## config.mk

```make
export PLATFORM = asap7
export DESIGN_NAME = sme_multi_flat
export DESIGN_NICKNAME = d
export VERILOG_FILES = /design/src/rtl/sme_pkg.sv /design/src/rtl/sme_multi_if.sv /design/src/rtl/sme_char_cmp.sv /design/src/rtl/sme_multi.sv /design/src/flat_wrapper.sv
export SDC_FILE = /design/constraint.sdc
export NUM_CORES = 1
export LEC_CHECK = 0
export ABC_AREA = 1
export BUFFER_PORTS_ARGS = -buffer_cell BUFx4_ASAP7_75t_R
export CAP_MARGIN = 20
export CORE_UTILIZATION = 56
export CORNER = TC
export CTS_CLUSTER_DIAMETER = 15
export DETAILED_ROUTE_END_ITERATION = 10
export PLACE_DENSITY = 0.79
export SETUP_SLACK_MARGIN = 2.0
export SLEW_MARGIN = 5
export SYNTH_ARGS = -nofsm -noshare
export SYNTH_HDL_FRONTEND = slang
export SYNTH_SLANG_ARGS = --single-unit
```

## constraint.sdc

```tcl
# times in ps, capacitances in fF
create_clock -name clk -period 1115 [get_ports clk]
set_input_delay 278.75 -clock clk [delete_from_list [all_inputs] [get_ports clk]]
set_output_delay 278.75 -clock clk [all_outputs]
set_load 1 [all_outputs]
```

## src/rtl/sme_pkg.sv

```systemverilog
// sme_pkg: shared definitions for the sme_multi string-match engine.
//   - ASCII constants for the meta-characters and the word separator
//   - sme_state_t: control FSM states
//   - fold_case(): ASCII upper-case to lower-case fold used by compares
package sme_pkg;

  localparam logic [7:0] CH_CARET  = 8'h5E;
  localparam logic [7:0] CH_DOLLAR = 8'h24;
  localparam logic [7:0] CH_DOT    = 8'h2E;
  localparam logic [7:0] CH_SPACE  = 8'h20;

  typedef enum logic [2:0] {
    ST_LOAD,
    ST_START,
    ST_CMP,
    ST_HIT,
    ST_REPORT,
    ST_NEXT,
    ST_END
  } sme_state_t;

  function automatic logic [7:0] fold_case(input logic [7:0] c);
    if (c >= 8'h41 && c <= 8'h5A) return c | 8'h20;
    return c;
  endfunction

endpackage

```

## src/rtl/sme_multi_if.sv

```systemverilog
// sme_multi_if: character stream and result bus of sme_multi.
//   master (stream source / result sink):
//     out chardata[7:0], isstring, ispattern, icase, find_all
//     in  ready, valid, match, match_index[IW-1:0], done, match_cnt[IW:0], ovf
//   slave (sme_multi): the same signals with directions reversed.
// STR_MAX must equal the STR_MAX of the attached sme_multi.
interface sme_multi_if #(
  parameter int STR_MAX = 32
);
  localparam int IW = $clog2(STR_MAX);

  logic [7:0]  chardata;
  logic        isstring;
  logic        ispattern;
  logic        icase;
  logic        find_all;
  logic        ready;
  logic        valid;
  logic        match;
  logic [IW-1:0] match_index;
  logic        done;
  logic [IW:0] match_cnt;
  logic        ovf;

  modport master (
    output chardata, isstring, ispattern, icase, find_all,
    input  ready, valid, match, match_index, done, match_cnt, ovf
  );

  modport slave (
    input  chardata, isstring, ispattern, icase, find_all,
    output ready, valid, match, match_index, done, match_cnt, ovf
  );

endinterface

```

## src/rtl/sme_char_cmp.sv

```systemverilog
// sme_char_cmp: single-character compare of a string character against a
// pattern symbol.
//   s_char[7:0] in : string character
//   p_char[7:0] in : pattern symbol ('.' matches anything)
//   icase       in : fold A-Z to a-z on both sides before comparing
//   hit         out: symbol accepts the character
module sme_char_cmp
  import sme_pkg::*;
(
  input  logic [7:0] s_char,
  input  logic [7:0] p_char,
  input  logic       icase,
  output logic       hit
);

  always_comb begin
    hit = 1'b0;
    if (p_char == CH_DOT) begin
      hit = 1'b1;
    end else if (icase) begin
      hit = (fold_case(s_char) == fold_case(p_char));
    end else begin
      hit = (s_char == p_char);
    end
  end

endmodule

```

## src/rtl/sme_multi.sv

```systemverilog
// sme_multi: buffered string-match engine with ^ $ . meta-characters,
// optional case-insensitive compare and find-all reporting.
//   clk   in : rising-edge clock
//   reset in : synchronous, active-low
//   bus   slave modport of sme_multi_if:
//     chardata/isstring/ispattern load the buffers while ready is high,
//     icase/find_all are captured when the search starts,
//     valid pulses carry match/match_index; done marks the last pulse of a
//     search and qualifies match_cnt; ovf flags dropped load characters.
module sme_multi
  import sme_pkg::*;
#(
  parameter int STR_MAX = 32,
  parameter int PAT_MAX = 8
) (
  input  logic       clk,
  input  logic       reset,
  sme_multi_if.slave bus
);

  localparam int IW = $clog2(STR_MAX);
  localparam int PW = $clog2(PAT_MAX);
  localparam logic [IW:0] SLEN_FULL = (IW+1)'(STR_MAX);
  localparam logic [PW:0] PLEN_FULL = (PW+1)'(PAT_MAX);

  sme_state_t    state_q;
  logic [7:0]    str_q [STR_MAX];
  logic [7:0]    pat_q [PAT_MAX];
  logic [IW:0]   slen_q;
  logic [PW:0]   plen_q;
  logic          str_seen_q;   // a string char arrived in this load
  logic          loading_q;    // any strobe arrived in this load
  logic [IW-1:0] s_q;          // current start position
  logic [IW:0]   c_q;          // string cursor
  logic [PW-1:0] k_q;          // pattern symbol index
  logic          icase_q;
  logic          fa_q;
  logic [IW:0]   cnt_q;

  logic          ready_q;
  logic          valid_q;
  logic          match_q;
  logic [IW-1:0] idx_q;
  logic          done_q;
  logic [IW:0]   mcnt_q;
  logic          ovf_q;

  // Pattern shape, derived from the buffer while a search is running.
  logic          lead;
  logic          trail;
  logic [PW-1:0] plast;
  logic          is_last;
  logic          anchor_ok;
  logic          dollar_ok;
  logic          sym_ok;
  logic          last_s;
  logic          cmp_hit;
  logic [7:0]    s_char;
  logic [IW:0]   cnt_inc;

  assign plast  = plen_q[PW-1:0] - 1'b1;
  assign s_char = str_q[c_q[IW-1:0]];

  always_comb begin
    lead      = (pat_q[0] == CH_CARET);
    // A lone '^' is the leading anchor, never a trailing '$'.
    trail     = (pat_q[plast] == CH_DOLLAR) && !(lead && plen_q == (PW+1)'(1));
    is_last   = (k_q == plast);
    anchor_ok = !lead || (s_q == '0) || (str_q[IW'(s_q - 1'b1)] == CH_SPACE);
    dollar_ok = (c_q == slen_q) || (s_char == CH_SPACE);
    sym_ok    = (is_last && trail) ? dollar_ok : ((c_q != slen_q) && cmp_hit);
    last_s    = (({1'b0, s_q} + 1'b1) == slen_q);
    cnt_inc   = (cnt_q == SLEN_FULL) ? cnt_q : cnt_q + 1'b1;
  end

  sme_char_cmp u_cmp (
    .s_char (s_char),
    .p_char (pat_q[k_q]),
    .icase  (icase_q),
    .hit    (cmp_hit)
  );

  always_ff @(posedge clk) begin
    if (!reset) begin
      state_q    <= ST_LOAD;
      slen_q     <= '0;
      plen_q     <= '0;
      str_seen_q <= 1'b0;
      loading_q  <= 1'b0;
      s_q        <= '0;
      c_q        <= '0;
      k_q        <= '0;
      icase_q    <= 1'b0;
      fa_q       <= 1'b0;
      cnt_q      <= '0;
      ready_q    <= 1'b1;
      valid_q    <= 1'b0;
      match_q    <= 1'b0;
      idx_q      <= '0;
      done_q     <= 1'b0;
      mcnt_q     <= '0;
      ovf_q      <= 1'b0;
    end else begin
      valid_q <= 1'b0;
      match_q <= 1'b0;
      done_q  <= 1'b0;
      case (state_q)
        ST_LOAD: begin
          if (bus.isstring) begin
            loading_q  <= 1'b1;
            str_seen_q <= 1'b1;
            if (!loading_q) ovf_q <= 1'b0;
            // First string char of a load replaces the retained string.
            if (!str_seen_q) begin
              str_q[0] <= bus.chardata;
              slen_q   <= (IW+1)'(1);
            end else if (slen_q != SLEN_FULL) begin
              str_q[slen_q[IW-1:0]] <= bus.chardata;
              slen_q <= slen_q + 1'b1;
            end else begin
              ovf_q <= 1'b1;
            end
          end else if (bus.ispattern) begin
            loading_q <= 1'b1;
            if (!loading_q) ovf_q <= 1'b0;
            if (plen_q != PLEN_FULL) begin
              pat_q[plen_q[PW-1:0]] <= bus.chardata;
              plen_q <= plen_q + 1'b1;
            end else begin
              ovf_q <= 1'b1;
            end
          end else if (plen_q != '0) begin
            state_q    <= ST_START;
            ready_q    <= 1'b0;
            icase_q    <= bus.icase;
            fa_q       <= bus.find_all;
            s_q        <= '0;
            cnt_q      <= '0;
            loading_q  <= 1'b0;
            str_seen_q <= 1'b0;
          end
        end

        ST_START: begin
          if (slen_q == '0) begin
            state_q <= ST_END;
            valid_q <= 1'b1;
            done_q  <= 1'b1;
            idx_q   <= '0;
            mcnt_q  <= '0;
          end else if (!anchor_ok) begin
            state_q <= ST_NEXT;
          end else if (lead && plen_q == (PW+1)'(1)) begin
            state_q <= ST_HIT;
          end else begin
            state_q <= ST_CMP;
            k_q     <= lead ? PW'(1) : '0;
            c_q     <= {1'b0, s_q};
          end
        end

        ST_CMP: begin
          if (!sym_ok) begin
            state_q <= ST_NEXT;
          end else if (is_last) begin
            state_q <= ST_HIT;
          end else begin
            k_q <= k_q + 1'b1;
            c_q <= c_q + 1'b1;
          end
        end

        ST_HIT: begin
          state_q <= ST_REPORT;
          cnt_q   <= cnt_inc;
          valid_q <= 1'b1;
          match_q <= 1'b1;
          idx_q   <= s_q;
          done_q  <= !fa_q;
          mcnt_q  <= fa_q ? cnt_inc : (IW+1)'(1);
        end

        ST_REPORT: begin
          if (fa_q) begin
            state_q <= ST_NEXT;
          end else begin
            state_q <= ST_LOAD;
            ready_q <= 1'b1;
            plen_q  <= '0;
          end
        end

        ST_NEXT: begin
          if (last_s) begin
            state_q <= ST_END;
            valid_q <= 1'b1;
            done_q  <= 1'b1;
            idx_q   <= '0;
            mcnt_q  <= cnt_q;
          end else begin
            state_q <= ST_START;
            s_q     <= s_q + 1'b1;
          end
        end

        ST_END: begin
          state_q <= ST_LOAD;
          ready_q <= 1'b1;
          plen_q  <= '0;
        end

        default: state_q <= ST_LOAD;
      endcase
    end
  end

  assign bus.ready       = ready_q;
  assign bus.valid       = valid_q;
  assign bus.match       = match_q;
  assign bus.match_index = idx_q;
  assign bus.done        = done_q;
  assign bus.match_cnt   = mcnt_q;
  assign bus.ovf         = ovf_q;

endmodule
```

## src/flat_wrapper.sv

```systemverilog
// flat-port wrapper written by rule: the top's interface ports become plain ports
module sme_multi_flat import sme_pkg::*;
#(
  parameter int STR_MAX = 32,
  parameter int PAT_MAX = 8
)
  (clk, reset, bus_chardata, bus_isstring, bus_ispattern, bus_icase, bus_find_all, bus_ready, bus_valid, bus_match, bus_match_index, bus_done, bus_match_cnt, bus_ovf);
  sme_multi_if #(.STR_MAX(STR_MAX)) bus_i ();
  input  logic clk;
  input  logic reset;
  input wire logic [$bits(bus_i.chardata)-1:0] bus_chardata;
  input wire logic [$bits(bus_i.isstring)-1:0] bus_isstring;
  input wire logic [$bits(bus_i.ispattern)-1:0] bus_ispattern;
  input wire logic [$bits(bus_i.icase)-1:0] bus_icase;
  input wire logic [$bits(bus_i.find_all)-1:0] bus_find_all;
  output wire logic [$bits(bus_i.ready)-1:0] bus_ready;
  output wire logic [$bits(bus_i.valid)-1:0] bus_valid;
  output wire logic [$bits(bus_i.match)-1:0] bus_match;
  output wire logic [$bits(bus_i.match_index)-1:0] bus_match_index;
  output wire logic [$bits(bus_i.done)-1:0] bus_done;
  output wire logic [$bits(bus_i.match_cnt)-1:0] bus_match_cnt;
  output wire logic [$bits(bus_i.ovf)-1:0] bus_ovf;
  assign bus_i.chardata = bus_chardata;
  assign bus_i.isstring = bus_isstring;
  assign bus_i.ispattern = bus_ispattern;
  assign bus_i.icase = bus_icase;
  assign bus_i.find_all = bus_find_all;
  assign bus_ready = bus_i.ready;
  assign bus_valid = bus_i.valid;
  assign bus_match = bus_i.match;
  assign bus_match_index = bus_i.match_index;
  assign bus_done = bus_i.done;
  assign bus_match_cnt = bus_i.match_cnt;
  assign bus_ovf = bus_i.ovf;
  sme_multi #(.STR_MAX(STR_MAX), .PAT_MAX(PAT_MAX)) u_core (.clk(clk), .reset(reset), .bus(bus_i));
endmodule
```

==> results of run 1 <==
## final cells by class
cell class	instances	share of cell area, %
sequential	381	33.4
multi-input combinational	1908	56.2
clock inverter	9	0.394
clock buffer	31	2.53
tap	178	1.56
timing repair buffer	41	1.26
inverter	343	4.59
## per-layer routing
metal  GRT usage, %  vias to the layer above  wire (um)  share of wire, %
M2             32.5                    13300       2820                35
M3             27.7                     1998       3940                48
M4             3.45                      209       1150                14
M7            0.144                        -         10              0.12
M1                -                     9066          -                 -
M5             2.50                        9        244               3.0
M6           0.0447                        4          5             0.061
## worst max-delay path: stages (launching register included)
cell      delay [ps]
DFFHQNx3         132
INVx3            107
BUFx3             92
AOI21x1           37
AND2x2            31
OAI21x1           13
AOI21x1           15
OAI21x1           25
NAND2x2           17
XOR2x2            37
AND3x4            26
OAI21x1           12
AOI21x1           15
OAI21x1           21
NAND2x1           18
AOI21x1           12
AOI21x1           52
NAND2x1           21
AOI21x1           19
## cell usage in the layout (no fill, tap or decap), types with 7 or more instances in the layout
cell type / Yosys / layout
NAND2x1: 198 / 198
OAI22x1: 16 / 16
OAI21x1: 175 / 175
AOI22x1: 9 / 9
OR3x1: 34 / 34
INVx1: 331 / 330
AND3x1: 104 / 104
NOR2x1: 406 / 406
INVx3: 4 / 9
DFFHQNx1: 381 / 378
AND4x1: 33 / 33
AO22x1: 10 / 10
AO32x1: 16 / 16
BUFx4: 3 / 29
AND2x2: 63 / 63
NAND2x2: 7 / 7
XNOR2x2: 7 / 7
XOR2x2: 20 / 20
AOI21x1: 202 / 202
AO221x1: 10 / 10
INVx2: 7 / 8
BUFx16f: 0 / 19
OA21x2: 95 / 95
OA211x2: 13 / 13
BUFx3: 29 / 9
AND5x1: 14 / 14
AO21x1: 452 / 452
## state kept, by name (all words and copies together) (netlist names), 3 cells and up, named ones only
register,count
u_core.bus.match_cnt,6
u_core.bus.match_index,5
u_core.c_q,6
u_core.cnt_q,6
u_core.k_q,3
u_core.pat_q,64
u_core.plen_q,4
u_core.s_q,5
u_core.slen_q,6
u_core.state_q,3
u_core.str_q,256
## metrics by stage
step / hold WS [ps] / instance area (sq um)
finish: 63.5 / 333
global route: 65.7 / 333
CTS: 63.8 / 333
detailed placement: 63.6 / 323
floorplan: 61.0 / 331
global placement: 63.8 / 323
## worst min path at each step
stage | end | slack, ps | cells after the start
2_1_floorplan | u_core.bus.ready | 61 | 2
6_report | u_core.bus.ready | 63 | 2
4_1_cts | u_core.bus.ready | 64 | 2
5_1_grt | u_core.bus.ready | 66 | 2
3_3_place_gp | u_core.bus.ready | 64 | 2
3_5_place_dp | u_core.bus.ready | 64 | 2
## where the power goes
group | leakage (uW) | total (uW) | internal (uW) | switching [uW]
sequential | 0.0828 | 515 | 474 | 41.1
clock | 0.0143 | 316 | 164 | 152
combinational | 0.229 | 305 | 137 | 168
## cells by family after synthesis
group	after synthesis
AO/OA/AOI/OAI	1004
flip-flops	381
buffers and inverters	531
XOR/XNOR	27
AND/OR/NAND/NOR	877
==> summary.txt, run 1 <==
Timing
  – Fin crit period: between 700 and 800 ps
  – Fmax achieved: approximately 1300 MHz
  – Final count of hold timing violations: 0
  – Setup TNS: 0 ps
  – Final setup fails: 0
  – Skew final: 12.0 ps
  – Max-slew violations: 0
  – Setup slack after layout: 323 ps
  – Final period util: between 70% and 80%
  – Actual slew at the worst max-slew pin: slightly below 300 ps
  – Max_slew headroom: about 8.7%
  – RSZ-0062 raised after global routing: no

Final layout
  – Final Non-Filler Cells: 2891
  – Sequential cell area: 111 sq um
  – Fraction of layout cells with a size suffix above 1: about an eighth
  – NumNets Final: 2711
  – Multi-input gate area: 187 sq um
  – Antenna cells: 0
  – Area added between synthesis and finish: 0.520%
  – Post-Route Utilization: between 50% and 60%
  – Fill count: between 2000 and 3000

Global route
  – Vias in the first global route: 21300
  – Gr usage total: between 10% and 20%
  – First-pass GRT wire length: between 10 and 15 mm
  – GRT overflow: 0
  – Largest net degree at the start of global routing: 87

Synthesis
  – Syn Inst Count: 2820
  – Main flop type after synthesis: DFFHQNx1
  – Synth top cells by count: AO21x1 (452), NOR2x1 (406), DFFHQNx1 (381)
  – Synth area leaders: DFFHQNx1 (34%), AO21x1 (12%), NOR2x1 (11%), AOI21x1 (7.1%), OAI21x1 (6.2%)
  – Most frequent cell after synthesis: AO21x1
  – Syn Std Cell Area: around 330 sq um
  – XOR/XNOR Fraction of Synth Area: around 1.3%
  – Largest family of logic cells by synthesized area: compound AO/OA/AOI/OAI gates
  – Post-synthesis adder-cell area fraction: 0%
  – Simple-gate share of the synthesized area: a little under a quarter
  – Post-synthesis compound-gate area fraction: a little under a third
  – Average size of a mapped cell: 0.117 sq um
  – Async SR Flop Fraction: 0%
  – Seq cells post-synth: 381
  – Ys Warns: 1
  – Post-synth top area cell: DFFHQNx1
  – Sequential-to-total area share from yosys stat: between 30% and 40%
  – Syn nets: roughly 2800
  – Synth cell types: 41
  – Post-synth top area share: between 30% and 40%

Placed design
  – Port Buf Inserts: 29
  – HPWL Detailed: 5.72 mm
  – Post-Place Worst Slack: about 370 ps
  – Placed insts: ~2900
  – RD Place Congestion: approximately 0.67

Power
  – Pwr Density: around 3400 mW/mm^2
  – Peak VDD IR: ~1.8 mV
  – Design Power: roughly 1100 uW
  – Pleak: 0.326 uW

CTS
  – CTS resizes: 0
  – Sink Count: 381
  – Root Buffer: BUFx8
  – Clock transition at path regs: about 23 ps
  – Clk buf depth: 3
  – Hold-fix buffers, CTS: 0
  – H-tree level count: 1
  – Post-CTS Setup Inserts: 0
  – TritonCTS clock tree: built
  – Latest clock arrival within the worst-skew pair: 99 ps
  – CTS Buf Count: 22

Routing
  – Detailed-route via count: roughly 25000
  – Final wirelength: approximately 8.2 mm
  – ANT nets after route: 0
  – Iteration-0 DRC Markers: 640
  – Drt drc: 0
  – Vias per cell: around 8.5
  – DR WL/cell: approximately 2.8 um
  – 1st-pass router iterations: 4

Floorplan
  – Initial core utilization: 56.8%
  – Core Area: 583 sq um
  – Boundary pin count: 30
  – Full die area: 692 sq um
  – Die Ht: ~26 um
  – # rows: around 90
  – Die Wd: between 20 and 30 um

Worst setup path
  – R2R setup slack: between 300 and 400 ps
  – Register-to-Register Path Depth: 18
  – CP Data Required Time: 1189 ps
  – Crit start category: flip-flop
  – Critical path arrival: about 870 ps
  – Crit Path Category: reg -> reg
  – Worst setup EP type: flip-flop
  – CP max FO: 37

Outcome
  – Outcome: complete, no violations

Flow run
  – Max cap viols: 0

Worst hold path
  – Hold/Removal Path Class: reg -> reg
  – Hold wc startpoint: u_core.bus.ready
Power figures use the tool's default switching activity.
==> inputs of run 2 (changes only) <==
- PLACE_DENSITY: 0.79 -> 0.82
- clock period: 1115 -> 710 ps (I/O delays scaled with it)
==> summary.txt, run 2 (synthesis results as in run 1) <==
Outcome
  – Outcome: finished, violations left (was complete, no violations)
  – Failing checks: max-slew violations

Routing
  – Final wirelength: 8.06 mm (was 8.17 mm)
  – Iteration-0 DRC Markers: 454 (was 640)
  – ANT nets after route: 0 (unchanged)
  – Detailed-route via count: 24600 (about the same)
  – DR WL/cell: 2.78 um (was 2.83 um)
  – Vias per cell: 8.49 (was 8.50)
  – Drt drc: 0 (unchanged)
  – 1st-pass router iterations: 4 (unchanged)

Floorplan
  – Die Ht: 26.3 um (unchanged)
  – Die Wd: 26.3 um (unchanged)
  – Boundary pin count: 30 (unchanged)
  – # rows: 89 (unchanged)
  – Core Area: 583 sq um (unchanged)
  – Full die area: 692 sq um (unchanged)
  – Initial core utilization: 56.8% (unchanged)

Timing
  – Final count of hold timing violations: 0 (unchanged)
  – Worst hold slack: 64.0 ps (was 63.5 ps)
  – Setup slack after layout: 30.0 ps (was 323 ps)
  – Actual slew at the worst max-slew pin: 361 ps (was 292 ps)
  – Setup TNS: 0 ps (unchanged)
  – Fmax achieved: 1470 MHz (was 1260 MHz)
  – Final setup fails: 0 (unchanged)
  – Final period util: 95.8% (was 71.0%)
  – Max_slew headroom: -12.9% (was 8.69%)
  – Skew final: 11.9 ps (was 12.0 ps)
  – RSZ-0062 raised after global routing: no (unchanged)
  – Fin crit period: 680 ps (was 792 ps)
  – Max-slew violations: 44 (was 0)

CTS
  – CTS Buf Count: 22 (unchanged)
  – CTS resizes: 0 (unchanged)
  – TritonCTS clock tree: built (unchanged)
  – Root Buffer: BUFx8 (unchanged)
  – Sink Count: 381 (unchanged)
  – H-tree level count: 1 (unchanged)
  – Clock transition at path regs: 17 ps (was 23 ps)
  – Hold-fix buffers, CTS: 0 (unchanged)
  – Latest clock arrival within the worst-skew pair: 97 ps (was 99 ps)
  – Clk buf depth: 3 (unchanged)
  – Post-CTS Setup Inserts: 0 (unchanged)

Power
  – Int Pwr: 1220 uW (was 775 uW)
  – Switching Share: 31.3% (was 31.8%)
  – Pleak: 0.329 uW (was 0.326 uW)
  – Power share of the sequential group: 45.7% (was 45.3%)
  – Sw power: 556 uW (was 361 uW)
  – Pwr Density: 5320 mW/mm^2 (was 3420 mW/mm^2)
  – Combinational fraction of design power: 27.0% (was 26.8%)
  – Peak VDD IR: 2.02 mV (was 1.77 mV)
  – Clk network pwr share: 27.3% (was 27.8%)

Final layout
  – Area added between synthesis and finish: 0.687% (was 0.520%)
  – Fraction of layout cells with a size suffix above 1: 12.0% (was 11.8%)
  – Fill count: 2901 (was 2954)
  – Most flops, register: u_core.str_q (unchanged)
  – Most common cell after layout, fill and taps aside: AO21x1 (unchanged)
  – Max FFs per register: 256 (unchanged)
  – Antenna cells: 0 (unchanged)
  – NumNets Final: 2720 (was 2711)
  – Final Instance Area: 333 sq um (about the same)
  – Commonest cells after routing, fill and taps aside: AO21x1 (452), NOR2x1 (406), DFFHQNx1 (378) (unchanged)

Worst setup path
  – CP Data Required Time: 790 ps (was 1189 ps)
  – Buf+Inv Stages, Crit Path: 2 (unchanged)
  – Slowest cell on crit path: DFFHQNx3 (unchanged)
  – Critical path arrival: 760 ps (was 866 ps)
  – Worst setup EP type: flip-flop (unchanged)
  – CP max FO: 132 (was 37)
  – Crit-path cells: BUFx10 -> NAND2x1 -> INVx1 -> OAI21x1 -> AOI21x1 -> OAI21x1 -> AOI21x1 -> NOR2x1 -> AOI21x1 -> OAI21x1 -> AOI21x1 -> OAI21x1 -> AOI21x1 -> OAI21x1 -> NAND2x1 -> AOI21x1 -> AOI21x1 -> NAND2x1 -> AOI21x1 (was INVx3 -> BUFx3 -> AOI21x1 -> AND2x2 -> OAI21x1 -> AOI21x1 -> OAI21x1 -> NAND2x2 -> XOR2x2 -> AND3x4 -> OAI21x1 -> AOI21x1 -> OAI21x1 -> NAND2x1 -> AOI21x1 -> AOI21x1 -> NAND2x1 -> AOI21x1)
  – Slowest Stage Delay on Critical Path: 79 ps (was 132 ps)
  – Most used cell, CP: AOI21x1 (unchanged)
  – Crit start category: flip-flop (unchanged)
  – Critical path's top delay family: compound AO/OA/AOI/OAI gates (unchanged)
  – Crit Path Category: reg -> reg (unchanged)

Placed design
  – Port Buf Inserts: 29 (unchanged)
  – Cell Area, Placed: 324 sq um (was 323 sq um)
  – Post-Place Worst Slack: 127 ps (was 369 ps)
  – HPWL Detailed: 5.60 mm (was 5.72 mm)
  – RD Place Congestion: 0.635 (was 0.666)

Flow run
  – Max cap viols: 0 (unchanged)

Global route
  – Vias in the first global route: 21500 (was 21300)
  – GRT overflow: 0 (unchanged)
  – Largest net degree at the start of global routing: 133 (was 87)
  – Gr usage total: 13.5% (was 13.7%)
  – First-pass GRT wire length: 12.0 mm (was 12.1 mm)

Worst hold path
  – Hold/Removal Path Class: reg -> reg (unchanged)
## run 2: power groups by stage
stage	logic (uW)	clock network [uW]	registers [uW]
detailed placement	471	0	832
global route	495	501	813
global placement	464	0	831
finish	479	484	811
floorplan	429	0	815
CTS	473	484	811
## run 2: cell type report
type	instances	area [sq um]	area share (%)
multi-input combinational	1908	187	56.2
sequential	381	111	33.4
inverter	343	15.3	4.59
clock buffer	34	8.68	2.60
timing repair buffer	50	5.44	1.63
tap	178	5.19	1.56
clock inverter	4	0.365	0.109
## run 2: tightest hold or removal path: stages (launching register included)
cell      delay (ps)
DFFHQNx1          53
AO21x1            18
NAND2x1            7
## run 2: final timing paths
| path | from | depth (start not counted) | slack [ps] | endpoint |
|---|---|---|---|---|
| worst min register to register | u_core.bus.ready | 2 | 64 | u_core.bus.ready |
| worst max register to register | flip-flop | 19 | 30 | flip-flop |
| worst min-delay path | u_core.bus.ready | 2 | 64 | u_core.bus.ready |
| worst max-delay path | flip-flop | 19 | 30 | flip-flop |
## run 2: stage by stage
stage / utilization [%] / power [uW] / cells
floorplan: - / 1240 / 2820
global placement: 55.6 / 1300 / 2860
detailed placement: 55.6 / 1300 / 2860
CTS: 57.2 / 1770 / 2898
global route: 57.2 / 1810 / 2898
finish: 57.2 / 1770 / 2898
## run 2: routing by layer
layer  vias to the layer above  wire length (um)  GRT usage [%]
M6                           0                 6              0
M1                        9082                 -              -
M3                        2044              3960           28.0
M4                         170              1180           3.10
M2                       13300              2720           32.4
M7                           -                 0              0
M5                           4               200           2.10
==> inputs of run 3 (changes only) <==
==> constraint.sdc (replaced) <==
# times in ps, capacitances in fF
create_clock -name clk -period 620 [get_ports clk]
set_input_delay 155 -clock clk [delete_from_list [all_inputs] [get_ports clk]]
set_output_delay 155 -clock clk [all_outputs]
set_load 2 [all_outputs]
==> summary.txt, run 3 (synthesis results as in run 1) <==
Worst setup path
  – Worst setup EP type: flip-flop (unchanged)
  – CP Data Required Time: 706 ps (was 790 ps)
  – CP max FO: 48 (was 132)
  – Crit Path Category: reg -> reg (unchanged)
  – Crit start category: flip-flop (unchanged)
  – Critical path arrival: 684 ps (was 760 ps)

Power
  – Pwr Density: 6130 mW/mm^2 (was 5320 mW/mm^2)
  – Design Power: 2060 uW (was 1770 uW)
  – Peak VDD IR: 2.89 mV (was 2.02 mV)
  – Pleak: 0.335 uW (was 0.329 uW)

CTS
  – Latest clock arrival within the worst-skew pair: 98 ps (was 97 ps)
  – CTS Buf Count: 22 (unchanged)
  – H-tree level count: 1 (unchanged)
  – Root Buffer: BUFx8 (unchanged)
  – TritonCTS clock tree: built (unchanged)
  – Post-CTS Setup Inserts: 0 (unchanged)
  – Hold-fix buffers, CTS: 0 (unchanged)
  – CTS resizes: 0 (unchanged)
  – Clock transition at path regs: 21 ps (was 17 ps)
  – Sink Count: 381 (unchanged)
  – Clk buf depth: 3 (unchanged)

Placed design
  – Port Buf Inserts: 29 (unchanged)
  – RD Place Congestion: 0.650 (was 0.635)
  – HPWL Detailed: 5.75 mm (was 5.60 mm)
  – Post-Place Worst Slack: 55.7 ps (was 127 ps)
  – Placed insts: 2880 (was 2860)

Timing
  – Skew final: 11.3 ps (was 11.9 ps)
  – Final count of hold timing violations: 0 (unchanged)
  – Max_slew headroom: 28.6% (was -12.9%)
  – Fmax achieved: 1670 MHz (was 1470 MHz)
  – Fin crit period: 599 ps (was 680 ps)
  – Final setup fails: 0 (unchanged)
  – Final period util: 96.6% (was 95.8%)
  – Max-slew violations: 0 (was 44)
  – Setup slack after layout: 21.2 ps (was 30.0 ps)
  – Actual slew at the worst max-slew pin: 228 ps (was 361 ps)
  – RSZ-0062 raised after global routing: no (unchanged)
  – Setup TNS: 0 ps (unchanged)

Floorplan
  – Die Wd: 26.3 um (unchanged)
  – Initial core utilization: 56.8% (unchanged)
  – Core Area: 583 sq um (unchanged)
  – # rows: 89 (unchanged)
  – Boundary pin count: 30 (unchanged)
  – Full die area: 692 sq um (unchanged)
  – Die Ht: 26.3 um (unchanged)

Final layout
  – Commonest cells after routing, fill and taps aside: AO21x1 (452), NOR2x1 (406), DFFHQNx1 (378) (unchanged)
  – Area added between synthesis and finish: 1.61% (was 0.687%)
  – Final Non-Filler Cells: 2921 (was 2898)
  – Fraction of layout cells with a size suffix above 1: 12.8% (was 12.0%)
  – Max FFs per register: 256 (unchanged)
  – Most common cell after layout, fill and taps aside: AO21x1 (unchanged)
  – Antenna cells: 0 (unchanged)
  – NumNets Final: 2741 (was 2720)
  – Most flops, register: u_core.str_q (unchanged)

Global route
  – GRT overflow: 0 (unchanged)
  – Largest net degree at the start of global routing: 78 (was 133)
  – Vias in the first global route: 21600 (was 21500)
  – First-pass GRT wire length: 12.1 mm (was 12.0 mm)
  – Gr usage total: 13.6% (was 13.5%)

Routing
  – Iteration-0 DRC Markers: 566 (was 454)
  – ANT nets after route: 0 (unchanged)
  – Final wirelength: 8.11 mm (was 8.06 mm)
  – Vias per cell: 8.53 (was 8.49)
  – DR WL/cell: 2.78 um (about the same)
  – Drt drc: 0 (unchanged)
  – M3 wire length: 3.95 mm (was 3.96 mm)
  – Detailed-route via count: 24900 (was 24600)
  – M4 wire len: 1.16 mm (was 1.18 mm)
  – 1st-pass router iterations: 6 (was 4)
  – DRT M2 WL: 2.78 mm (was 2.72 mm)

Flow run
  – Max cap viols: 0 (unchanged)

Worst hold path
  – Hold/Removal Path Class: reg -> reg (unchanged)

Outcome
  – Outcome: complete, no violations (was finished, violations left)
[run 3: cell types whose count changed in the layout (fill, tap and decap cells not counted), sizes merged]
cell	change
BUF	+18
INV	+3
CKINVDC	+2
[run 3: final cells by class]
class,instances,area (sq um)
fill,2832,246
sequential,381,111
multi-input combinational,1908,187
inverter,343,15.3
timing repair buffer,71,7.57
clock inverter,9,1.27
clock buffer,31,8.69
tap,178,5.19
[run 3: worst paths after layout]
path                                        from                to  slack (ps)  cells after the start
worst min register to register  u_core.bus.ready  u_core.bus.ready          65                      2
worst min-delay path            u_core.bus.ready  u_core.bus.ready          65                      2
worst max register to register         flip-flop     u_core.k_q[0]          21                     20
worst max-delay path                   flip-flop     u_core.k_q[0]          21                     20
[run 3: through the flow]
step	hold slack [ps]	util, %	cell area (sq um)
floorplan	61.0	-	331
global placement	63.6	55.9	326
detailed placement	64.1	55.9	326
CTS	64.4	57.6	336
global route	67.2	57.7	336
finish	65.0	57.7	336
[run 3: metal layers]
metal / up-vias / global-route usage [%] / part of all wire, %
M1: 9126 / - / -
M5: 6 / 2.27 / 2.6
M6: 2 / 0 / 0.062
M2: 13500 / 32.9 / 34
M4: 155 / 3.01 / 14
M7: - / 0.0642 / 0.049
M3: 2122 / 27.7 / 49
[run 3: critical path: stages, from the launching register on]
cell and delay [ps]:
DFFHQNx3 78, BUFx6f 39, BUFx24 49, AOI21x1 32, OAI21x1 18, AOI21x1 24
OAI21x1 16, AOI21x1 15, NOR2x1 29, NAND2x1 25, INVx1 19, OAI21x1 18
AOI21x1 13, OAI21x1 16, AOI21x1 14, OAI21x1 19, NAND2x1 15, AOI21x1 15
AOI21x1 41, NAND2x1 30, AOI21x1 15
[run 3: power breakdown]
part	internal [uW]	total (uW)	leakage, uW	switching, uW
Clock	303	576	0.0146	273
Sequential	853	930	0.0828	76.3
Combinational	248	557	0.238	308
Total	1400	2060	0.335	658
